[src/rtl/logic_gate_unit.sv]
// Registered, parametrised bitwise logic unit: applies one of eight gate functions
// and can left-fold it across a multi-beat valid/ready packet.
module logic_gate_unit #(
    parameter int WIDTH = 8,
    parameter int CNT_W = 8
) (
    input  logic             clk,
    input  logic             rst,
    input  logic             in_valid,
    output logic             in_ready,
    input  logic [WIDTH-1:0] in_a,
    input  logic [WIDTH-1:0] in_b,
    input  logic [2:0]       in_op,
    input  logic             in_last,
    output logic             out_valid,
    input  logic             out_ready,
    output logic [WIDTH-1:0] out_y,
    output logic [CNT_W-1:0] out_count
);

    // Handshake: a beat moves when in_valid && in_ready, a result when
    // out_valid && out_ready; in_ready = !out_valid || out_ready in every state.
    typedef enum logic {
        IDLE  = 1'b0,
        ACCUM = 1'b1
    } state_t;

    state_t           state;
    state_t           state_next;
    logic [WIDTH-1:0] acc;
    logic [WIDTH-1:0] fold_y;
    logic [2:0]       op_q;
    logic [CNT_W-1:0] cnt;
    logic [CNT_W-1:0] cnt_next;
    logic             accept;
    logic             load;

    function automatic logic [WIDTH-1:0] apply_op(input logic [2:0] op,
                                                  input logic [WIDTH-1:0] x,
                                                  input logic [WIDTH-1:0] y);
        case (op)
            3'd0:    return x & y;
            3'd1:    return x | y;
            3'd2:    return x ^ y;
            3'd3:    return ~(x & y);
            3'd4:    return ~(x | y);
            3'd5:    return ~(x ^ y);
            3'd6:    return x;
            default: return ~x;
        endcase
    endfunction

    always_comb begin
        in_ready   = !out_valid || out_ready;
        accept     = in_valid && in_ready;
        load       = accept && in_last;
        state_next = state;
        if (state == IDLE) begin
            fold_y   = apply_op(in_op, in_a, in_b);
            cnt_next = CNT_W'(1);
        end else begin
            // Mid-packet the left operand is the running fold and the op is latched.
            fold_y   = apply_op(op_q, acc, in_b);
            cnt_next = (&cnt) ? cnt : cnt + CNT_W'(1);
        end
        if (accept) begin
            state_next = in_last ? IDLE : ACCUM;
        end
    end

    always_ff @(posedge clk) begin
        if (rst) begin
            state <= IDLE;
        end else begin
            state <= state_next;
        end
    end

    always_ff @(posedge clk) begin
        if (rst) begin
            acc       <= '0;
            cnt       <= '0;
            op_q      <= '0;
            out_valid <= 1'b0;
            out_y     <= '0;
            out_count <= '0;
        end else begin
            if (accept) begin
                acc <= fold_y;
                cnt <= cnt_next;
                if (state == IDLE) begin
                    op_q <= in_op;
                end
            end
            // A new result may replace one transferring this cycle, keeping full throughput.
            if (load) begin
                out_y     <= fold_y;
                out_count <= cnt_next;
                out_valid <= 1'b1;
            end else if (out_ready) begin
                out_valid <= 1'b0;
            end
        end
    end

endmodule

[config.mk]
export PLATFORM = asap7
export DESIGN_NAME = logic_gate_unit
export DESIGN_NICKNAME = d
export VERILOG_FILES = /design/src/rtl/logic_gate_unit.sv
export SDC_FILE = /design/constraint.sdc
export NUM_CORES = 1
export LEC_CHECK = 0
export ABC_AREA = 0
export BUFFER_PORTS_ARGS = -buffer_cell BUFx2_ASAP7_75t_R
export CAP_MARGIN = 20
export CORE_MARGIN = 1
export CORE_UTILIZATION = 60
export CORNER = BC
export CTS_CLUSTER_DIAMETER = 15
export CTS_CLUSTER_SIZE = 28
export DETAILED_ROUTE_END_ITERATION = 10
export GPL_TIMING_DRIVEN = 0
export PLACE_DENSITY = 0.88
export SLEW_MARGIN = 20
export SYNTH_ARGS = -nofsm -noshare
export SYNTH_HDL_FRONTEND = slang
export SYNTH_SLANG_ARGS = --single-unit
export TNS_END_PERCENT = 100
[constraint.sdc]
# times in ps, capacitances in fF
create_clock -name clk -period 530 [get_ports clk]
set_input_delay 0 -clock clk [delete_from_list [all_inputs] [get_ports clk]]
set_output_delay 0 -clock clk [all_outputs]
set_load 1 [all_outputs]
==> results.yml, run 1 <==
clock_network:
  cts_tree: "done"
  cts_setup_buffers: 0
  clock_latency_ps: 40
  cts.htree.levels: 2
  numCtsBuffers: 5
  root_buffer: "BUFx2"
  clk_pin_slew_ps: 27
  clock-sinks: 37
  clockBufferDepth: 2
timing:
  max_freq_mhz: 5040
  slew_viol_final: 0
  setup_tns_ps: 0
  finalSetupViolCount: 0
  maxSlewHeadroom: 0.775
  min_period_over_period: 0.374
  worstMarginPinSlew_ps: 71.9
  hold_violations: 0
  finalCriticalPeriod_ps: 198
  skew_ps: 3.92
  rsz0062_at_grt: "false"
pwr:
  power.total_uw: 279
  max-vdd-ir-drop_mv: 1.91
  p_leak_uw: 0.0309
  p_per_area_mw_per_mm2: 6000
critical_path:
  startpoint_type: "flip-flop"
  crit_path_end_kind: "flip-flop"
  crit_type: "reg2reg"
  crit_required_ps: 563
  arrival_ps: 232
  crit_path_max_fanout: 7
route:
  ant_nets: 0
  dr.pass1.iters: 4
  wl_m2_um: 309
  wl_m3_um: 429
  routed_via_density: 7.77
  drt_wl_total_um: 864
  wl_m4_um: 95
  drc: 0
  vias: 3590
  wl_per_cell_um: 1.87
  drt_iter0_markers: 77
finish:
  area_growth_pct: 13.0
  fillers: 380
  n_antenna_cell: 0
  fin_util: 0.700
  finalNonFillerCells: 462
  drive_gt1_frac: 0.368
  nets: 425
placed_design:
  place_inst: 448
  routabilityCongestion: 0.539
  portBuffers: 32
  place_hpwl_um: 653
global_routing:
  overflow: 0
  track_usage: 0.0974
  grt_max_degree: 12
  grt_pass1_wl_um: 1400
  grt_pass1_vias: 3234
floorplan:
  die_w_um: 10.3
  coreArea_um2: 66.5
  rows: 30
  pin_count: 42
  initial_core_util: 0.619
  die_h_um: 10.3
  die_area_um2: 106
yosys:
  synth_cell_type_count: 29
  yosys_warnings: 1
  avgSynthCellArea_um2: 0.116
  yosysTopAreaCell: "DFFHQNx1"
  synth-seq-area-share: 0.262
  yosys.area.top_type_share: 0.262
  ys_ff_latch: 37
  syn-cell-area_um2: 41.2
  mappedNetlistNets: 380
  syn_inst: 356
  synth.area.top_cells: "DFFHQNx1 (26%), AO32x1 (9.1%), NOR2x1 (6.8%), AND3x1 (6.4%), INVx1 (5.4%)"
hold_path:
  hold_path.class: "in2reg"
flow_run:
  maxCapViolCount: 0
run_status:
  status: "finished, final reports clean"
## placed cells by master, fill, tap and decap left out, drive strengths merged, types with 3 or more instances in the layout
master,n
INV,51
BUF,77
OA211,7
AO21,10
OR4,18
MAJ,10
AND3,30
DFFHQN,37
OAI21,3
AO32,32
AO222,8
AND4,14
OR2,4
NOR2,32
AO221,8
OR3,7
OA21,7
XOR2,8
NAND2,8
XNOR2,8
AND2,16
## final cells by class
cell class / count / area (um2) / share of cell area
multi-input combinational: 237 / 25.7 / 0.552
sequential: 37 / 10.8 / 0.232
timing repair buffer: 38 / 2.77 / 0.0595
buffer: 31 / 2.46 / 0.0530
inverter: 51 / 2.23 / 0.0479
tap: 60 / 1.75 / 0.0376
clock buffer: 8 / 0.831 / 0.0179
## repair_timing
action | in CTS | in global routing
hold buffers | 6 | 0
gates resized for setup | 0 | 0
hold endpoints to repair | 9 | 0
## stage by stage
| step | area [um2] | setup WS, ps | hold slack [ps] |
|---|---|---|---|
| after floorplan | 41.2 | 343 | 4.80 |
| after global placement | 45.3 | 334 | 22.3 |
| after detailed placement | 45.3 | 333 | 22.4 |
| after CTS | 46.5 | 335 | 3.43 |
| after global routing | 46.5 | 327 | 3.29 |
| final | 46.5 | 332 | 3.44 |
## flip-flops by register name, summed over array words and instances, names as in the netlist
| register | cells |
|---|---|
| out_y | 8 |
| out_count | 8 |
| cnt | 8 |
| out_valid | 1 |
| op_q | 3 |
| state | 1 |
| acc | 8 |
## logic make-up (layout without fill, tap and decap cells)
logic type,Yosys count,in the layout,share of synthesized area
buffers and inverters,82,128,0.114
DFF,37,37,0.262
xor gates and xnor gates,16,16,0.0623
AOI/OAI and AO/OA,80,80,0.237
and+or+nand+nor,131,131,0.293
adders and majority gates,10,10,0.0319
## worst paths after layout
check | start | endpoint | slack, ps | cells after the start
worst max-delay path | cnt[1]$_SDFFE_PP0P_ | out_count[2]$_SDFFE_PP0P_ | 332 | 7
worst min-delay path | out_ready | out_valid$_SDFFE_PP0P_ | 3 | 5
worst max register to register | cnt[1]$_SDFFE_PP0P_ | out_count[2]$_SDFFE_PP0P_ | 332 | 7
worst min register to register | out_count[3]$_SDFFE_PP0P_ | out_count[3]$_SDFFE_PP0P_ | 44 | 2
## layer usage
metal,vias up,global-route usage,share of wire
M1,1390,-,-
M2,1859,0.220,0.36
M5,0,0.0269,0.035
M4,42,0.0228,0.11
M3,299,0.201,0.50
M6,0,0,0
M7,-,0,0
## critical path, stage by stage (launching register included)
cell      delay, ps
DFFHQNx1         41
BUFx6f           17
OR5x1            30
BUFx3            19
NOR2x1           22
NOR2x1           15
OR5x1            35
NAND2x1          11
## power breakdown
part	switching, uW	total [uW]	internal [uW]
clock	36.1	70.6	34.5
combinational	44.1	89.1	45.0
sequential	6.59	119	113
total	86.7	279	192
## synthesized netlist by cell type
| library cell | number |
|---|---|
| INVx1 | 51 |
| DFFHQNx1 | 37 |
| AO32x1 | 32 |
| NOR2x1 | 32 |
| AND3x1 | 30 |
| BUFx2 | 25 |
| OR4x1 | 18 |
| AND2x2 | 15 |
| AND4x1 | 14 |
| AO21x1 | 10 |
| MAJx2 | 10 |
| AO221x1 | 8 |
| AO222x2 | 8 |
| NAND2x1 | 8 |
| XNOR2x2 | 8 |
| XOR2x2 | 8 |
| OA211x2 | 7 |
| OA21x2 | 7 |
| OR3x1 | 6 |
| BUFx3 | 4 |
| OR2x2 | 4 |
| OAI21x1 | 3 |
| AO33x2 | 2 |
| AOI21x1 | 2 |
| BUFx6f | 2 |
| OR5x1 | 2 |
| AND2x4 | 1 |
| AOI211x1 | 1 |
| OR3x2 | 1 |
(Power assumes the default switching activity.)
==> run 2, diff against run 1 <==
--- a/config.mk
+++ b/config.mk
@@ -9,13 +9,13 @@
 export BUFFER_PORTS_ARGS = -buffer_cell BUFx2_ASAP7_75t_R
 export CAP_MARGIN = 20
 export CORE_MARGIN = 1
-export CORE_UTILIZATION = 60
+export CORE_UTILIZATION = 53
 export CORNER = BC
 export CTS_CLUSTER_DIAMETER = 15
 export CTS_CLUSTER_SIZE = 28
 export DETAILED_ROUTE_END_ITERATION = 10
 export GPL_TIMING_DRIVEN = 0
-export PLACE_DENSITY = 0.88
+export PLACE_DENSITY = 0.83
 export SLEW_MARGIN = 20
 export SYNTH_ARGS = -nofsm -noshare
 export SYNTH_HDL_FRONTEND = slang
==> constraint.sdc (replaced) <==
# times in ps, capacitances in fF
create_clock -name clk -period 180 [get_ports clk]
set_input_delay 0 -clock clk [delete_from_list [all_inputs] [get_ports clk]]
set_output_delay 0 -clock clk [all_outputs]
set_load 1 [all_outputs]
==> run 2 against run 1 <==
Die area grew 11%. Cell area grew 3.9%. Hold slack lost 0.91 ps. Clock power grew to 3.2 times the previous value. Clock skew shrank 0.21 ps. Global-route usage shrank 0.12 points. Register-to-register slack lost 330 ps. First-iteration DRC count grew 53%. Critical endpoint is now out_y[2]$_SDFFE_PP0P_.
==> results.yml, run 2 (synthesized netlist as in run 1, its figures left out) <==
clock_network:
  root_buffer: "BUFx2"
  clock-sinks: 37
  clk_pin_slew_ps: 24
  clock_latency_ps: 39
  numCtsBuffers: 5
  cts_tree: "done"
  clockBufferDepth: 2
  cts.htree.levels: 2
timing:
  finalCriticalPeriod_ps: 175
  slew_viol_final: 0
  min_period_over_period: 0.970
  max_freq_mhz: 5730
  hold_violations: 0
  setup_tns_ps: 0
  rsz0062_at_grt: "false"
  maxSlewHeadroom: 0.861
  skew_ps: 3.71
  finalSetupViolCount: 0
  worstMarginPinSlew_ps: 44.5
  hold_ws_ps: 2.53
critical_path:
  crit_slowest_cell: "DFFHQNx1"
  critPathBufInv: 2
  arrival_ps: 205
  crit_path_end_kind: "flip-flop"
  cp_top_family: "simple AND/OR/NAND/NOR gates"
  crit_required_ps: 210
  cp_cell_sequence: "OR2x2, BUFx4f, AND2x4, AND3x2, BUFx4f, AO221x1"
  startpoint_type: "flip-flop"
  r2r_slack_ps: 5
  crit_type: "reg2reg"
  slowest_delay_ps: 41
  crit_path_max_fanout: 10
  cp_common_cell: "BUFx4f"
placed_design:
  routabilityCongestion: 0.557
  place_hpwl_um: 687
  portBuffers: 32
  placed_area_um2: 45.4
  place_inst: 452
route:
  drt_wl_total_um: 929
  vias: 3547
  dr.pass1.iters: 4
  drt_iter0_markers: 118
  wl_per_cell_um: 1.94
  drc: 0
  routed_via_density: 7.41
  ant_nets: 0
floorplan:
  initial_core_util: 0.545
  die_area_um2: 117
  die_h_um: 10.8
  coreArea_um2: 75.6
  die_w_um: 10.8
  pin_count: 42
  rows: 32
pwr:
  max-vdd-ir-drop_mv: 4.40
  p_per_area_mw_per_mm2: 17500
  p_leak_uw: 0.0333
  power.total_uw: 846
finish:
  fillers: 402
  fin_area_um2: 48.3
  drive_gt1_frac: 0.402
  final_cell_mix: "BUFx2 (64), INVx1 (50), DFFHQNx1 (37)"
  final_common_cell: "BUFx2"
  area_growth_pct: 17.4
  finalNonFillerCells: 479
  n_antenna_cell: 0
  nets: 438
global_routing:
  grt_pass1_wl_um: 1450
  overflow: 0
  track_usage: 0.0962
  grt_max_degree: 12
  grt_pass1_vias: 3265
hold_path:
  hold_path.class: "in2reg"
run_status:
  status: "finished, final reports clean"
flow_run:
  maxCapViolCount: 0
## run 2: worst paths after layout
path / cells past startpoint / from / end
worst min-delay path: 5 / rst / out_count[2]$_SDFFE_PP0P_
worst max-delay path: 6 / out_valid$_SDFFE_PP0P_ / out_y[2]$_SDFFE_PP0P_
worst min register to register: 2 / out_count[2]$_SDFFE_PP0P_ / out_count[2]$_SDFFE_PP0P_
worst max register to register: 6 / out_valid$_SDFFE_PP0P_ / out_y[2]$_SDFFE_PP0P_
## run 2: final cells by class
type | instances | area, um2 | share of cell area
multi-input combinational | 237 | 25.9 | 0.536
sequential | 37 | 10.8 | 0.223
tap | 64 | 1.87 | 0.0386
clock buffer | 8 | 0.904 | 0.0187
inverter | 51 | 2.25 | 0.0465
timing repair buffer | 53 | 4.16 | 0.0860
buffer | 29 | 2.46 | 0.0510
## run 2: through the flow
step	util	setup WS [ps]
6_report	0.639	5.46
5_1_grt	0.639	0.888
3_5_place_dp	0.601	-13.7
4_1_cts	0.627	-3.83
3_3_place_gp	0.601	-13.6
2_1_floorplan	-	-5.58
## run 2: report_power, final
group | internal, uW | switching, uW | total (uW)
Combinational | 139 | 132 | 271
Clock | 119 | 105 | 224
Sequential | 332 | 18.7 | 351
## run 2: timing repair
action | in CTS | in global routing
endpoints found under the hold margin | 9 | 0
gates resized for setup | 8 | 7
setup buffers | 5 | 11
endpoints found under the setup margin | 20 | 23
hold buffers | 5 | 0
pin swaps | 0 | 5
## run 2: worst register-to-register path, stage by stage, from the launching register on
cell,delay [ps]
DFFHQNx1,41
OR2x2,17
BUFx4f,16
AND2x4,17
AND3x2,27
BUFx4f,21
AO221x1,26
## run 2: layer usage
| layer | vias up | track usage | wire length, um |
|---|---|---|---|
| M7 | - | 0 | 0 |
| M6 | 0 | 0 | 0 |
| M5 | 0 | 0.0252 | 27 |
| M4 | 37 | 0.0232 | 107 |
| M3 | 229 | 0.208 | 481 |
| M2 | 1865 | 0.207 | 314 |
| M1 | 1416 | - | - |
==> run 3, diff against run 2 <==
--- a/config.mk
+++ b/config.mk
@@ -9,13 +9,14 @@
 export BUFFER_PORTS_ARGS = -buffer_cell BUFx2_ASAP7_75t_R
 export CAP_MARGIN = 20
 export CORE_MARGIN = 1
-export CORE_UTILIZATION = 53
+export CORE_UTILIZATION = 59
 export CORNER = BC
 export CTS_CLUSTER_DIAMETER = 15
 export CTS_CLUSTER_SIZE = 28
 export DETAILED_ROUTE_END_ITERATION = 10
 export GPL_TIMING_DRIVEN = 0
-export PLACE_DENSITY = 0.83
+export HOLD_SLACK_MARGIN = 3.0
+export PLACE_DENSITY = 0.87
 export SLEW_MARGIN = 20
 export SYNTH_ARGS = -nofsm -noshare
 export SYNTH_HDL_FRONTEND = slang
==> constraint.sdc (replaced) <==
# times in ps, capacitances in fF
create_clock -name clk -period 185 [get_ports clk]
set_input_delay 0 -clock clk [delete_from_list [all_inputs] [get_ports clk]]
set_output_delay 0 -clock clk [all_outputs]
set_load 1 [all_outputs]
==> run 3 against run 2 <==
Clock skew down 0.87 ps. Via count up 1.9%. Register-to-register slack worse by 2 ps. Non-clock buffer count down 2. Clock-buffer cell count down 1. Cell count down 1.5%. Sequential share of layout area up 0.38 points. Worst setup slack worse by 2.4 ps. Die area down 8.3%. Cell area down 1.7%.
==> results.yml, run 3 (synthesized netlist as in run 1, its figures left out) <==
route:
  wl_per_cell_um: 1.90
  dr.pass1.iters: 4
  vias: 3616
  drc: 0
  routed_via_density: 7.66
  ant_nets: 0
  drt_iter0_markers: 110
  drt_wl_total_um: 895
finish:
  fillers: 358
  final_cell_mix: "BUFx2 (68), INVx1 (50), DFFHQNx1 (37)"
  nets: 436
  drive_gt1_frac: 0.393
  area_growth_pct: 15.4
  fin_util: 0.705
  fin_area_um2: 47.5
  final_common_cell: "BUFx2"
  n_antenna_cell: 0
critical_path:
  startpoint_type: "flip-flop"
  crit_path_end_kind: "flip-flop"
  slowest_delay_ps: 38
  cp_cell_sequence: "BUFx2, BUFx3, NOR2x1, AO32x1, OR4x1, AO222x2"
  crit_path_max_fanout: 10
  crit_slowest_cell: "DFFHQNx1"
  crit_required_ps: 224
  critPathBufInv: 2
  crit_type: "reg2reg"
  cp_top_family: "compound AO/OA/AOI/OAI gates"
  arrival_ps: 221
placed_design:
  placed_area_um2: 45.3
  place_hpwl_um: 655
  routabilityCongestion: 0.529
  portBuffers: 32
timing:
  slew_viol_final: 0
  max_freq_mhz: 5500
  finalSetupViolCount: 0
  skew_ps: 2.84
  hold_ws_ps: 4.62
  worstMarginPinSlew_ps: 70.1
  finalCriticalPeriod_ps: 182
  hold_violations: 0
  min_period_over_period: 0.983
  setup_tns_ps: 0
  maxSlewHeadroom: 0.781
pwr:
  p_switching_uw: 243
  max-vdd-ir-drop_mv: 4.65
  p_sw_frac: 0.322
  p_per_area_mw_per_mm2: 15900
  intPower_uw: 513
  p_leak_uw: 0.0324
  clkPwrFrac: 0.202
  p_seq_frac: 0.452
  combPwrFrac: 0.346
floorplan:
  pin_count: 42
  die_w_um: 10.4
  rows: 30
  die_area_um2: 107
  coreArea_um2: 67.4
  die_h_um: 10.4
  initial_core_util: 0.611
clock_network:
  cts.htree.levels: 2
  clock-sinks: 37
  root_buffer: "BUFx2"
  numCtsBuffers: 5
  cts_tree: "done"
  clk_pin_slew_ps: 23
  clockBufferDepth: 2
  clock_latency_ps: 38
global_routing:
  track_usage: 0.0984
  grt_pass1_vias: 3169
  grt_max_degree: 11
  overflow: 0
  grt_pass1_wl_um: 1420
hold_path:
  hold_path.class: "in2reg"
flow_run:
  maxCapViolCount: 0
run_status:
  status: "finished, final reports clean"
[run 3: cell count changes in the layout (fill, tap and decap cells not counted)]
cell     previous run  this run
NAND2x1             6         7
OR3x1               5         6
BUFx3              18        13
BUFx2              64        68
BUFx12              2         0
OR3x2               2         1
NAND2x2             2         1
[run 3: final timing paths]
kind / cells after the start / slack [ps] / from / endpoint
max: 6 / 3 / op_q[1]$_SDFFE_PP0P_ / acc[6]$_SDFFE_PP0P_
min: 3 / 5 / in_op[1] / op_q[1]$_SDFFE_PP0P_
max reg2reg: 6 / 3 / op_q[1]$_SDFFE_PP0P_ / acc[6]$_SDFFE_PP0P_
min reg2reg: 2 / 45 / out_count[3]$_SDFFE_PP0P_ / out_count[3]$_SDFFE_PP0P_
[run 3: layout make-up]
cell class / count / area, um2 / share of cell area
Buffer: 30 / 2.55 / 0.0537
Clock buffer: 7 / 0.554 / 0.0117
Inverter: 51 / 2.25 / 0.0473
Multi-Input combinational cell: 237 / 25.8 / 0.543
Sequential cell: 37 / 10.8 / 0.227
Tap cell: 60 / 1.75 / 0.0368
Timing Repair Buffer: 50 / 3.81 / 0.0801
[run 3: tightest hold or removal path, delay by kind of cell]
kind,cells,cell delay (ps)
buffers and inverters,2,31
AOI/OAI and AO/OA,1,24
[run 3: metrics by stage]
stage	cells	power (uW)	setup slack, ps
after floorplan	356	559	-1.01
after global placement	448	600	-7.52
after detailed placement	448	604	-7.96
after CTS	464	751	0.0989
after global routing	472	773	-0.569
final	472	757	3.06
[run 3: what timing repair did]
item,CTS,global route
pin swaps,0,5
gates resized for setup,3,5
endpoints found under the hold margin,13,0
setup endpoints to repair,9,17
hold buffers,7,0
setup buffers,2,9
[run 3: power by group through the flow]
stage / logic (uW) / clock network (uW) / registers [uW]
final: 261 / 153 / 342
after global routing: 269 / 161 / 343
after CTS: 254 / 155 / 342
after detailed placement: 250 / 0 / 354
after global placement: 246 / 0 / 354
after floorplan: 207 / 0 / 352
[run 3: layer usage]
layer	global-route usage	wire length (um)	up-vias
M1	-	-	1411
M2	0.228	325	1895
M3	0.193	438	274
M4	0.0283	98	34
M5	0.0275	32	2
M6	0	0	0
M7	0	0	-
